$ cat config.mk
export PLATFORM = ihp-sg13g2
export DESIGN_NAME = score_display_ctrl
export DESIGN_NICKNAME = d
export VERILOG_FILES = /design/src/rtl/sevenseg_pkg.sv /design/src/rtl/bin2bcd_seq.sv /design/src/rtl/score_display_ctrl.sv
export SDC_FILE = /design/constraint.sdc
export NUM_CORES = 1
export LEC_CHECK = 0
export ABC_AREA = 1
export BUFFER_PORTS_ARGS = -buffer_cell sg13g2_buf_2
export CORE_MARGIN = 20
export CORE_UTILIZATION = 26
export CTS_BUF_LIST = sg13g2_buf_4
export DETAILED_ROUTE_END_ITERATION = 8
export PLACE_DENSITY_LB_ADDON = 0.3
export SYNTH_ARGS = -nofsm -noshare
export SYNTH_HDL_FRONTEND = slang
export SYNTH_HIERARCHICAL = 1
export SYNTH_SLANG_ARGS = --single-unit
$ cat constraint.sdc
create_clock -name clk -period 1.55 [get_ports clk]
set_clock_uncertainty 0.15 [all_clocks]
set_input_delay 0.155 -clock clk [delete_from_list [all_inputs] [get_ports clk]]
set_output_delay 0.155 -clock clk [all_outputs]
set_load 0.01 [all_outputs]
$ cat src/rtl/sevenseg_pkg.sv
// sevenseg_pkg: shared FSM encoding and display constants for the score display path
package sevenseg_pkg;
  typedef enum logic [1:0] {IDLE, CONV, DONE} state_e;
  localparam logic [3:0] BLANK = 4'hF;
  localparam logic [6:0] MAX_SCORE = 7'd99;
endpackage

$ cat src/rtl/bin2bcd_seq.sv
// bin2bcd_seq: iterative 7-bit binary to two-digit BCD converter, one shift-add-3 step per cycle
// Ports: clk, rst (sync active-low); start_i loads bin_i; done_o is high during the
//        last of the 7 iterations, so tens_o/ones_o hold the result from the next cycle on.
module bin2bcd_seq (
  input  logic       clk,
  input  logic       rst,
  input  logic       start_i,
  input  logic [6:0] bin_i,
  output logic       done_o,
  output logic [3:0] tens_o,
  output logic [3:0] ones_o
);
  logic [14:0] sh_q, sh_d;
  logic [2:0] cnt_q, cnt_d;
  logic busy_q, busy_d;
  logic [3:0] t_adj, o_adj;
  assign done_o = busy_q & (cnt_q == 3'd6);
  assign tens_o = sh_q[14:11];
  assign ones_o = sh_q[10:7];
  always_comb begin
    t_adj = sh_q[14:11] >= 4'd5 ? sh_q[14:11] + 4'd3 : sh_q[14:11];
    o_adj = sh_q[10:7] >= 4'd5 ? sh_q[10:7] + 4'd3 : sh_q[10:7];
    sh_d = start_i ? {8'd0, bin_i} : busy_q ? {t_adj, o_adj, sh_q[6:0]} << 1 : sh_q;
    cnt_d = start_i ? 3'd0 : busy_q ? cnt_q + 3'd1 : cnt_q;
    busy_d = start_i | (busy_q & ~done_o);
  end
  always_ff @(posedge clk)
    if (!rst) begin
      sh_q <= '0;
      cnt_q <= '0;
      busy_q <= 1'b0;
    end else begin
      sh_q <= sh_d;
      cnt_q <= cnt_d;
      busy_q <= busy_d;
    end
endmodule

$ cat src/rtl/score_display_ctrl.sv
// score_display_ctrl: accepts a score, converts it to BCD and drives a blinking two-digit display
// Ports: clk, rst (sync active-low); score/score_valid/score_ready input handshake;
//        scan_en one-clk multiplexer strobe; d3..d0 digit nibbles (4'hF = blank).
module score_display_ctrl
  import sevenseg_pkg::*;
#(
  parameter int SCAN_DIV = 25000,
  parameter int BLINK_HALF = 1000,
  parameter int BLINK_HALVES = 4
) (
  input  logic       clk,
  input  logic       rst,
  input  logic [6:0] score,
  input  logic       score_valid,
  output logic       score_ready,
  output logic       scan_en,
  output logic [3:0] d3,
  output logic [3:0] d2,
  output logic [3:0] d1,
  output logic [3:0] d0
);
  localparam int SW = SCAN_DIV > 1 ? $clog2(SCAN_DIV) : 1;
  localparam int PW = BLINK_HALF > 1 ? $clog2(BLINK_HALF) : 1;
  localparam int HW = $clog2(BLINK_HALVES + 1);
  state_e state_q, state_d;
  logic [SW-1:0] scan_q, scan_d;
  logic [PW-1:0] pcnt_q, pcnt_d, pcnt_b;
  logic [HW-1:0] half_q, half_d, half_b;
  logic [3:0] tens_q, tens_d, ones_q, ones_d, d1_q, d1_d, d0_q, d0_d, conv_tens, conv_ones;
  logic start, load, conv_done, blank, wrap, adv;
  logic [6:0] sat;
  bin2bcd_seq u_conv (
    .clk(clk),
    .rst(rst),
    .start_i(start),
    .bin_i(sat),
    .done_o(conv_done),
    .tens_o(conv_tens),
    .ones_o(conv_ones)
  );
  always_ff @(posedge clk) state_q <= rst ? state_d : IDLE;
  always_comb
    state_d = state_q == IDLE ? (score_valid ? CONV : IDLE) :
              state_q == CONV ? (conv_done ? DONE : CONV) : IDLE;
  always_comb begin
    score_ready = state_q == IDLE;
    start = score_ready & score_valid;
    load = state_q == DONE;
  end
  assign sat = score > MAX_SCORE ? MAX_SCORE : score;
  assign scan_en = scan_q == SW'(SCAN_DIV - 1);
  assign d3 = BLANK;
  assign d2 = BLANK;
  assign d1 = d1_q;
  assign d0 = d0_q;
  // A DONE restarts the blink from zero before any coincident scan pulse is counted,
  // so that pulse lands in the new sequence. Odd halves are the shown ones.
  always_comb begin
    scan_d = scan_en ? '0 : scan_q + SW'(1);
    half_b = load ? '0 : half_q;
    pcnt_b = load ? '0 : pcnt_q;
    wrap = pcnt_b == PW'(BLINK_HALF - 1);
    adv = scan_en & (half_b < HW'(BLINK_HALVES));
    pcnt_d = adv ? (wrap ? '0 : pcnt_b + PW'(1)) : pcnt_b;
    half_d = (adv & wrap) ? half_b + HW'(1) : half_b;
    blank = (half_q < HW'(BLINK_HALVES)) & ~half_q[0];
    tens_d = load ? conv_tens : tens_q;
    ones_d = load ? conv_ones : ones_q;
    // Fresh digits are shown unblanked for the first cycle after DONE; blanking follows.
    d1_d = load ? (conv_tens == 4'd0 ? BLANK : conv_tens) : ((blank | (tens_q == 4'd0)) ? BLANK : tens_q);
    d0_d = load ? conv_ones : (blank ? BLANK : ones_q);
  end
  always_ff @(posedge clk)
    if (!rst) begin
      scan_q <= '0;
      pcnt_q <= '0;
      half_q <= HW'(BLINK_HALVES);
      tens_q <= '0;
      ones_q <= '0;
      d1_q <= BLANK;
      d0_q <= '0;
    end else begin
      scan_q <= scan_d;
      pcnt_q <= pcnt_d;
      half_q <= half_d;
      tens_q <= tens_d;
      ones_q <= ones_d;
      d1_q <= d1_d;
      d0_q <= d0_d;
    end
endmodule

; Word level (Yosys, flattened, before mapping)
; Cells that the tools add are included.
[word_totals]
ff_bits = 65
latchBits = 0
ram_bits = 0
rom_bits = 0
in_bits = 10
wordCells = 64
n_memories = 0
[op_classes]
addsub = 6
mul = 0
div = 0
magnitude_cmp = 5
eq_ne = 5
n_shift = 0
muxes = 19
n_bitwise = 11
n_reduce_logical = 6
[ops]
columns = op, count
row1 = $mux 10, 3
row2 = $mux 4, 6
row3 = $mux 7, 3
row4 = $add 15x1->15 const B, 1
row5 = $eq 15x15->1 const B, 1
row6 = $add 10x1->10 const B, 1
row7 = $eq 10x10->1 const B, 1
row8 = $mux 3, 3
row9 = $ge 4x3->1 const B, 2
row10 = $logic_not 4->1, 2
row11 = $gt 7x7->1 const B, 1
row12 = $add 3x1->3 const B, 2
row13 = $and 1x1->1, 6
row14 = $lt 3x3->1 const B, 2
row15 = $mux 2, 3
row16 = $add 4x2->4 const B, 1
row17 = $reduce_or 2->1, 2
row18 = $add 3x2->3 const B, 1
row19 = $eq 3x3->1 const B, 1
row20 = $not 1->1, 3
row21 = $eq 2x1->1 const B, 1
row22 = $eq 2x2->1 const B, 1
row23 = $logic_not 2->1, 1
row24 = $or 1x1->1, 2
row25 = other kinds (2), 2

; Longest topological paths before layout
; Gate-level depths: netlist of the first run.
[depth]
depth_word = 6
ltp_mapped = 12
depth_no_buf = 11

; Modules after synthesis
; The synthesis of the first run kept the hierarchy.
[modules_own_cells]
columns = mod, instances, cells_each, area_each_um2
row1 = score_display_ctrl, 1, 288, 4209.3
row2 = bin2bcd_seq, 1, 132, 1905.1

; Worst setup path after synthesis of the first run
; Ideal clock, no wire load.
[synth_path]
path_type = register to register
start = register scan_q[0]
end = register scan_q[14]
arrival_ns = 1.115
required_ns = 1.281
path_slack_ns = 0.166
path_stages_with_launch = 10
n_path_buf = 0
period_less_slack_ns = 1.384
path_cell_list = dfrbpq_1 -> nand2_2 -> nor3_2 -> nand4_1 -> nor3_2 -> nand3_1 -> nor3_2 -> nand2_2 -> nand2b_2 -> nor2b_2
[synth_via]
elab_chain_cells = 2
elab_cells_between_ends = 3
[synth_rtl]
columns = item, line_no
row1 = from (decl), score_display_ctrl.sv:26  ; logic [SW-1:0] scan_q, scan_d;
row2 = from (signal assigned), score_display_ctrl.sv:83  ; scan_q <= scan_d;
row3 = branches (longest 2 deep; another with $add 15x1->15), n/a
; Several ways; the timed one is not identified.
; A chain may end at the register's enable or synchronous reset.

; Worst setup path after layout of the first run
; Same ends and word-level chain as after synthesis.

==> results of run 1 <==
routing by layer:
layer | vias up | share of wire (%) | wire [um]
Metal1 | 1595 | - | -
Metal2 | 1257 | 53 | 5200
Metal3 | 33 | 46 | 4570
Metal4 | 0 | 1.1 | 108
Metal5 | - | 0 | 0
kinds of logic (layout without fill, tap and decap cells):
kind of cell / count (synthesis) / after routing / share of synthesized area [%]
and+or+nand+nor: 213 / 213 / 29.9
AOI/OAI and AO/OA: 58 / 58 / 8.81
DFF: 65 / 65 / 52.1
buffers and inverters: 82 / 148 / 8.93
other: 2 / 73 / 0.237
registers in the layout (all words and copies together), names as in the netlist:
name	flops
d0	4
d1	4
half_q	3
ones_q	4
pcnt_q	10
scan_q	15
state_q	2
tens_q	4
u_conv/busy_q	1
u_conv/cnt_q	3
u_conv/sh_q	15
path summary, 6_finish.rpt:
check	endpoint	slack, ps
setup / recovery	scan_q[14]	70
hold reg to reg	ones_q[0]	160
setup reg to reg	scan_q[14]	70
hold / removal	u_conv/sh_q[2]	20
layout make-up:
type,instances,area (um^2),area share (%)
Inverter,57,334,4.54
Timing Repair Buffer,59,537,7.31
Clock inverter,15,81.6,1.11
Tie cell,73,530,7.21
Multi-Input combinational cell,271,2430,33.1
Clock buffer,17,247,3.36
Sequential cell,65,3190,43.4
power groups by stage:
| stage | sequential [uW] | clock [uW] | combinational (uW) |
|---|---|---|---|
| finish | 2320 | 867 | 167 |
| global route | 2320 | 983 | 196 |
| CTS | 2320 | 904 | 161 |
| detailed placement | 2350 | 0 | 154 |
| global placement | 2350 | 0 | 152 |
| floorplan | 2340 | 0 | 130 |
metrics by stage:
stage                     cells  setup slack, ps  power, uW  hold slack (ps)
after global routing        557            -64.5       3500             14.0
after global placement      507             93.4       2500              119
after CTS                   543             18.6       3390             2.67
after detailed placement    507             53.0       2500              127
after floorplan             491              166       2470             94.9
final                       557             67.2       3360             23.6
worst register-to-register path, stage delays in order (launching register included):
cell      delay (ps)
dfrbpq_2         200
nand2_2           70
nor3_2           110
nand4_1          110
buf_2            110
nor3_2            90
nand3_1          140
nor3_2           170
nand2_2           90
nand2b_2          30
nor2b_2           90
cells in the final DEF (no fill, tap or decap), drive strengths merged, types with 19 or more instances in the layout:
| cell type | count |
|---|---|
| o21ai | 28 |
| nand3 | 19 |
| nor3 | 46 |
| inv | 72 |
| a21oi | 25 |
| nand2 | 52 |
| tiehi | 73 |
| nor2 | 70 |
| dfrbpq | 65 |
| buf | 70 |
timing repair:
item	4_1_cts	5_1_grt
setup endpoints to repair	1	15
setup buffers	0	13
pin swaps	0	17
hold buffers	4	2
gates resized for setup	1	18
hold endpoints to repair	4	2
==> metrics, run 1 <==
status=finished, violations left; violated checks=max-fanout violations; synthesized area=6110 um^2; Die Y-Extent=193 um; max incr delay on CP=200 ps; Switch Pwr=572 uW; Combinational Power Share=5.0%; cell area after placement=6750 um^2; Fmax achieved=674 MHz; Worst slew margin=91.5%; vias in the first global route=2,920; clk slew on worst S/H paths=40 ps; worst hold path class=input pin to flip-flop; RR Startpoint=scan_q[0]; Switching Fraction=17.0%; Most Frequent Cell on Critical Path=nor3_2; vias per cell=5.18; grt peak-use layer=Metal2; Max Cap Viol=0; worst vdd ir=0.00530 V; CTS Buffer Depth=2; CP Data Required Time=1570 ps; Slew Viols, Final=0; HP Start=score[2]; final clock period utilization by the worst path=95.7%; Crit. path cell count=10; Internal=2780 uW; TNS Setup=0 ps; final setup fails=0; CTS Buf Count=17; ANT nets after route=0; area leader, netlist=dfrbpq_1; slowest stage cell, crit path=dfrbpq_2; Reg2Reg Depth=10; Top-Level Pins=28; largest net degree at the start of global routing=17; via count=2,885; Core ar.=22,600 um^2; clk root buf=buf_4; num tapcells=0; fraction of the yosys area taken by sequential cells=52.1%; Slew @ Worst Pin=213 ps; Metal4 Use GR=0%; Main synth FF type=dfrbpq_1; Commonest cells post-synth=dfrbpq_1, nor2_1, inv_1; dpl hpwl=7.34 mm; die area=37,400 um^2; endpoint class of the critical path=flip-flop; Syn Inst Count=420; Critical Path Source Type=flip-flop; hold depth=5; share of cells above drive strength 1=14.7%; initial antenna violation count=0; flops & latches, synth=65; Final min period=1480 ps; Area Growth Syn to Fin=20.2%; Worst Setup SP=scan_q[0]; RSZ-0062 raised after global routing=true; PwrDens=457 nW/um^2; initial cell density of the core=27.1%; GR Util Metal2=9.23%; Synth top area share=52.1%; CP Buf/Inv Count=1; ANT cells=0; design area=7350 um^2; Worst Path Arrival=1500 ps; PortBufs=19; Total Wirelength=9.87 mm; filler instances=1,524; synth warn=4; Final #Nets=554; largest cells by area after synthesis=dfrbpq_1, nor2_1, nand2_1; clock latency on the worst-skew pair=290 ps; Unique masters post-synth=28; Core Util, Final=32.6%; die width=193 um; routed len/inst=17.7 um; global-route wire length before repair=16.5 mm; Final Wtd Congestion=0.514; critical path's top delay family=simple AND/OR/NAND/NOR gates; crit-path max FO=4; power share of the clock group=25.8%; row cnt=39; # DRC=0; syn_area_per_cell=14.6 um^2; max-fanout violation count=1; H-tree depth=4; leakage power=0.967 uW; CTS tree=done; Fin. Hold Viols=0; CP cell instances=nand2_2 -> nor3_2 -> nand4_1 -> buf_2 -> nor3_2 -> nand3_1 -> nor3_2 -> nand2_2 -> nand2b_2 -> nor2b_2; Flop pwr share=69.2%; number of clock sinks=65; CP Class=flip-flop to flip-flop; Metal3 GRT Util=6.45%; initial detailed-routing violation count=230; Tot GR Track Use=3.85%; TritonRoute pass-1 iters=4; gr ovfl total=0
No activity file was read; power rests on OpenSTA's default activity.
==> run 2, diff against run 1 <==
BUFFER_PORTS_ARGS = default   (was -buffer_cell sg13g2_buf_2)
DONT_BUFFER_PORTS = 1   (was default)
==> run 2 against run 1 <==
Compared with the run above:
- die area stayed put
- register-to-register slack barely moved
- flip-flop and latch count stayed put
- total power grew 0.23%
- largest cell class unchanged
- global-route usage down 0.10 points
- the run still ends with max-fanout violations unresolved
- sequential share of layout area is 0.16 points lower
- via count is 2.1% lower
==> metrics, run 2 (synthesis results as in run 1) <==
PortBufs=0 (-19); CTS Buf Count=17 (unchanged); row cnt=39 (unchanged); final setup fails=0 (unchanged); violated checks=max-fanout violations; clk slew on worst S/H paths=40 ps (about the same); Setup WS pre-CTS=35.2 ps (-17.8 ps); Metal3 GRT Util=6.54% (+0.094 points); ANT cells=0 (unchanged); number of clock sinks=65 (unchanged); Tot GR Track Use=3.74% (-0.10 points); die area=37,400 um^2 (unchanged); most common cell after layout, fill and taps aside=tiehi; Fin. Hold Viols=0 (unchanged); worst hold path class=flip-flop to flip-flop; GR Util Metal2=8.64% (-0.59 points); initial antenna violation count=0 (unchanged); status=finished, violations left; largest net degree at the start of global routing=17 (unchanged); leakage power=0.969 uW (+0.23%); slowest stage cell, crit path=dfrbpq_2; CP Class=flip-flop to flip-flop; register area=3200 um^2 (+0.17%); Max Cap Viol=0 (unchanged); share of cells above drive strength 1=12.4% (-2.3 points); cell area after placement=6590 um^2 (-2.3%); endpoint class of the critical path=flip-flop; Slew @ Worst Pin=227 ps (+13.9 ps); clock latency on the worst-skew pair=290 ps (about the same); RSZ-0062 raised after global routing=true; max-fanout violation count=1 (unchanged); area of the multi-input gates=2430 um^2 (about the same); crit-path max FO=6 (+2); worst vdd ir=0.00849 V (+60%); Total Wirelength=9.89 mm (+0.13%); filler instances=1,508 (-1.0%); Regs by FF count=scan_q: 15 flops, u_conv/sh_q: 15 flops, pcnt_q: 10 flops; Final Wtd Congestion=0.516 (+0.39%); dpl hpwl=6.99 mm (-4.7%); routed len/inst=18.0 um (+1.6%); vias in the first global route=2,863 (-2.0%); grt peak-use layer=Metal2; Worst slew margin=90.9% (-0.56 points); initial detailed-routing violation count=89 (-61%); CP Data Required Time=1560 ps (about the same); Slew Viols, Final=0 (unchanged); ANT nets after route=0 (unchanged); global-route wire length before repair=16.1 mm (-2.7%); Worst Path Arrival=1500 ps (about the same); final worst setup slack=63.2 ps (-4.06 ps); die width=193 um (unchanged); final clock period utilization by the worst path=95.9% (+0.26 points); Fmax achieved=673 MHz (-0.27%); clk root buf=buf_4; # DRC=0 (unchanged); Core ar.=22,600 um^2 (unchanged); critical path's top delay family=simple AND/OR/NAND/NOR gates; CTS tree=done; vias per cell=5.15 (-0.65%); CTS Buffer Depth=2 (unchanged); Area Growth Syn to Fin=20.9%; H-tree depth=4 (unchanged); Final min period=1490 ps (+4.06 ps); CP Buf/Inv Count=3 (+2); Top-Level Pins=28 (unchanged); max incr delay on CP=200 ps (about the same); Die Y-Extent=193 um (unchanged); Min Hold Slack=115 ps (+91.7 ps); TritonRoute pass-1 iters=4 (unchanged); num tapcells=0 (unchanged); PwrDens=455 nW/um^2 (-0.32%); most frequent cells in the layout=tiehi, inv_1, dfrbpq_1; Final #Nets=546 (-1.4%); gr ovfl total=0 (unchanged); CP cell instances=inv_2 -> nor2_2 -> nor2_2 -> inv_2 -> nand3_1 -> nor3_2 -> buf_2 -> nand4_1 -> nor2b_1 -> a21oi_1 -> nor2_1; initial cell density of the core=27.1% (unchanged); Metal4 Use GR=0% (unchanged); design area=7390 um^2 (+0.54%); R2R Setup Slk=60 ps (about the same); Power, Total=3360 uW (+0.23%); via count=2,825 (-2.1%); Critical Path Source Type=flip-flop
## run 2: changes by cell type in the layout (fill, tap and decap cells not counted), moves of 2 or more
cell,previous run,this run
buf_1,29,27
dfrbpq_2,3,6
dfrbpq_1,62,59
dlygate4sd3_1,6,19
buf_2,22,3
## run 2: metal layers
layer	vias up	routed length (um)	part of all wire [%]
Metal2	1206	5000	51
Metal1	1580	-	-
Metal3	37	4710	48
Metal4	2	167	1.7
Metal5	-	6	0.061
## run 2: power breakdown
| part | internal [uW] | total (uW) | switching, uW |
|---|---|---|---|
| registers | 2300 | 2320 | 23.3 |
| clock network | 428 | 867 | 439 |
| logic | 64.4 | 173 | 109 |
| total | 2790 | 3360 | 571 |
## run 2: worst paths after layout
check / from / to / cells past startpoint
worst min register to register: scan_q[0] / scan_q[0] / 1
worst min-delay path: scan_q[0] / scan_q[0] / 1
worst max register to register: state_q[1] / pcnt_q[9] / 11
worst max-delay path: state_q[1] / pcnt_q[9] / 11
## run 2: area by class of cell
cell class	instances	share of cell area, %
tie cells	73	7.17
multi-input cells	271	32.9
clock inverters	15	1.10
flip-flops and latches	65	43.2
repair buffers	51	7.73
inverters	57	4.54
clock buffers	17	3.34
## run 2: stage by stage
step | utilization, % | instances | TNS (ps)
after floorplan | - | 491 | 0
after CTS | 32.1 | 539 | 0
after detailed placement | 29.2 | 488 | 0
final | 32.7 | 549 | 0
after global routing | 32.7 | 549 | -235
after global placement | 29.2 | 488 | 0
## run 2: timing repair
item | 4_1_cts | 5_1_grt
endpoints found under the hold margin | 36 | 0
pin swaps | 0 | 10
hold buffers | 19 | 0
setup buffers | 0 | 10
gates resized for setup | 1 | 27
setup endpoints to repair | 1 | 33
==> run 3, diff against run 2 <==
--- a/constraint.sdc
+++ b/constraint.sdc
@@ -4,2 +4,2 @@
 set_output_delay 0.155 -clock clk [all_outputs]
-set_load 0.01 [all_outputs]
+set_load 0.005 [all_outputs]
==> run 3 against run 2 <==
Compared with the run above:
- the flow still finishes with violations (max-fanout violations)
- final cell count grew 2.4%
- total power grew 0.13%
- first-iteration DRC count grew 57%
- sequential share of layout area shrank 0.81 points
- register-to-register slack lost 20 ps
- clock power grew 0.5%
- critical path depth grew 1
- global-route usage grew 0.19 points
- combinational power is essentially flat
- critical path type unchanged
- largest power group unchanged
==> metrics, run 3 (synthesis results as in run 1) <==
status=finished, violations left; violated checks=max-fanout violations; hold depth=6 (+5); gr ovfl total=0 (unchanged); worst hold path class=input pin to flip-flop; final worst setup slack=39.4 ps (-23.8 ps); most frequent cells in the layout=tiehi, inv_1, dfrbpq_1; clk slew on worst S/H paths=40 ps (about the same); power share of the clock group=25.9% (about the same); die width=193 um (unchanged); Regs by FF count=scan_q: 15 flops, u_conv/sh_q: 15 flops, pcnt_q: 10 flops; ANT cells=0 (unchanged); worst r2r dst=pcnt_q[7]; Reg2Reg Depth=12 (+1); Combinational Power Share=5.2% (about the same); Tot GR Track Use=3.93% (+0.19 points); WL Metal2=5.54 mm (+11%); max incr delay on CP=200 ps (about the same); PortBufs=0 (unchanged); Final min period=1510 ps (+23.8 ps); TNS Setup=0 ps (unchanged); R2R Setup Slk=40 ps (-20 ps); CTS Buffer Depth=2 (unchanged); CP Class=flip-flop to flip-flop; initial antenna violation count=0 (unchanged); CTS Buf Count=17 (unchanged); routed len/inst=18.8 um (+4.4%); Power, Total=3370 uW (+0.13%); Worst slew margin=91.3% (+0.40 points); final clock period utilization by the worst path=97.5% (+1.5 points); endpoint class of the critical path=flip-flop; Slew Viols, Final=0 (unchanged); via count=2,882 (+2.0%); worst vdd ir=0.00576 V (-32%); slowest stage cell, crit path=dfrbpq_2; Final #Nets=559 (+2.4%); Worst Path Arrival=1520 ps (+20 ps); PwrDens=448 nW/um^2 (-1.7%); Fmax achieved=662 MHz (-1.6%); ANT nets after route=0 (unchanged); Switching Fraction=17.1% (+0.088 points); Switch Pwr=574 uW (+0.65%); HP Start=score[4]; dpl hpwl=7.16 mm (+2.5%); share of cells above drive strength 1=12.5% (+0.069 points); CP cell instances=nand2_2 -> nor2_2 -> inv_2 -> nor2_2 -> nand3_1 -> nor3_2 -> buf_2 -> buf_2 -> nand4_1 -> nand2_1 -> nand3_1 -> nor2_1; Hold Path End=u_conv/sh_q[0]; final setup fails=0 (unchanged); max-fanout violation count=1 (unchanged); crit-path max FO=3 (-3); clk root buf=buf_4; Die Y-Extent=193 um (unchanged); vias in the first global route=2,868 (+0.17%); vias per cell=5.13 (-0.34%); CP Buf/Inv Count=3 (unchanged); WL Metal3=4.78 mm (+1.5%); RSZ-0062 raised after global routing=true; Max Cap Viol=0 (unchanged); Core ar.=22,600 um^2 (unchanged); critical path's top delay family=simple AND/OR/NAND/NOR gates; Final Wtd Congestion=0.515 (-0.12%); Metal4 WL=250 um (+50%); Internal=2790 uW (about the same); design area=7530 um^2 (+1.8%); die area=37,400 um^2 (unchanged); TritonRoute pass-1 iters=4 (unchanged); Flop pwr share=69.0% (about the same); CP Data Required Time=1560 ps (about the same); Setup WS pre-CTS=46.2 ps (+10.9 ps); largest net degree at the start of global routing=17 (unchanged); number of clock sinks=65 (unchanged); # DRC=0 (unchanged); initial detailed-routing violation count=140 (+57%); global-route wire length before repair=16.7 mm (+4.3%); H-tree depth=4 (unchanged); cell area after placement=6600 um^2 (+0.11%); Critical Path Source Type=flip-flop; RR Startpoint=scan_q[0]; leakage power=0.961 uW (-0.89%); num tapcells=0 (unchanged); clock latency on the worst-skew pair=290 ps (about the same); Fin. Hold Viols=0 (unchanged); Slew @ Worst Pin=217 ps (-10.1 ps); CTS tree=done; most common cell after layout, fill and taps aside=tiehi; Top-Level Pins=28 (unchanged); Total Wirelength=10.6 mm (+6.9%); Worst Setup SP=scan_q[0]; initial cell density of the core=27.1% (unchanged); Area Growth Syn to Fin=23.1%; row cnt=39 (unchanged)
==> run 3: changes by cell type in the layout (fill, tap and decap cells not counted), sizes merged <==
cell,delta
buf,+11
dlygate4sd3,+2
==> run 3: what timing repair did <==
item	4_1_cts	5_1_grt
gates resized for setup	2	25
setup buffers	4	16
hold buffers	21	0
pin swaps	1	15
endpoints found under the setup margin	3	21
cloned	0	0
endpoints found under the hold margin	35	0
==> run 3: layer usage <==
| metal | track usage [%] | share of wire (%) | up-vias |
|---|---|---|---|
| Metal2 | 9.23 | 52 | 1241 |
| Metal3 | 6.63 | 45 | 38 |
| Metal1 | - | - | 1603 |
| Metal4 | 0.156 | 2.4 | 0 |
| Metal5 | 0 | 0 | - |
==> run 3: through the flow <==
stage	hold WS, ps	cells	util, %
2_1_floorplan	94.9	491	-
3_3_place_gp	111	489	29.2
3_5_place_dp	110	489	29.2
4_1_cts	49.6	546	32.4
5_1_grt	90.4	562	33.3
6_report	74.6	562	33.3
==> run 3: worst max-delay path by stage <==
stage	endpoint	slack, ps	cells after the start
4_1_cts	half_q[1]	3	12
3_3_place_gp	pcnt_q[8]	80	11
3_5_place_dp	pcnt_q[9]	50	11
2_1_floorplan	scan_q[14]	170	9
5_1_grt	pcnt_q[7]	-70	11
6_report	pcnt_q[7]	40	12
==> run 3: layout make-up <==
| class | count | area (um^2) |
|---|---|---|
| tie | 73 | 530 |
| fill | 1518 | 15000 |
| sequential | 65 | 3190 |
| clock buffer | 17 | 247 |
| multi-input combinational | 271 | 2450 |
| inverter | 57 | 332 |
| clock inverter | 15 | 81.6 |
| timing repair buffer | 64 | 693 |
==> run 3: power groups by stage <==
stage	sequential (uW)	combinational, uW	clock, uW
detailed placement	2350	137	0
global placement	2350	135	0
global route	2320	201	984
finish	2320	174	871
floorplan	2340	127	0
CTS	2320	169	906
==> run 3: worst min-delay path, stage by stage <==
cell and delay (ps):
inv_1 30, nand3_1 70, nand3_1 60, nand2b_1 60
nand2_1 40, a21oi_1 60
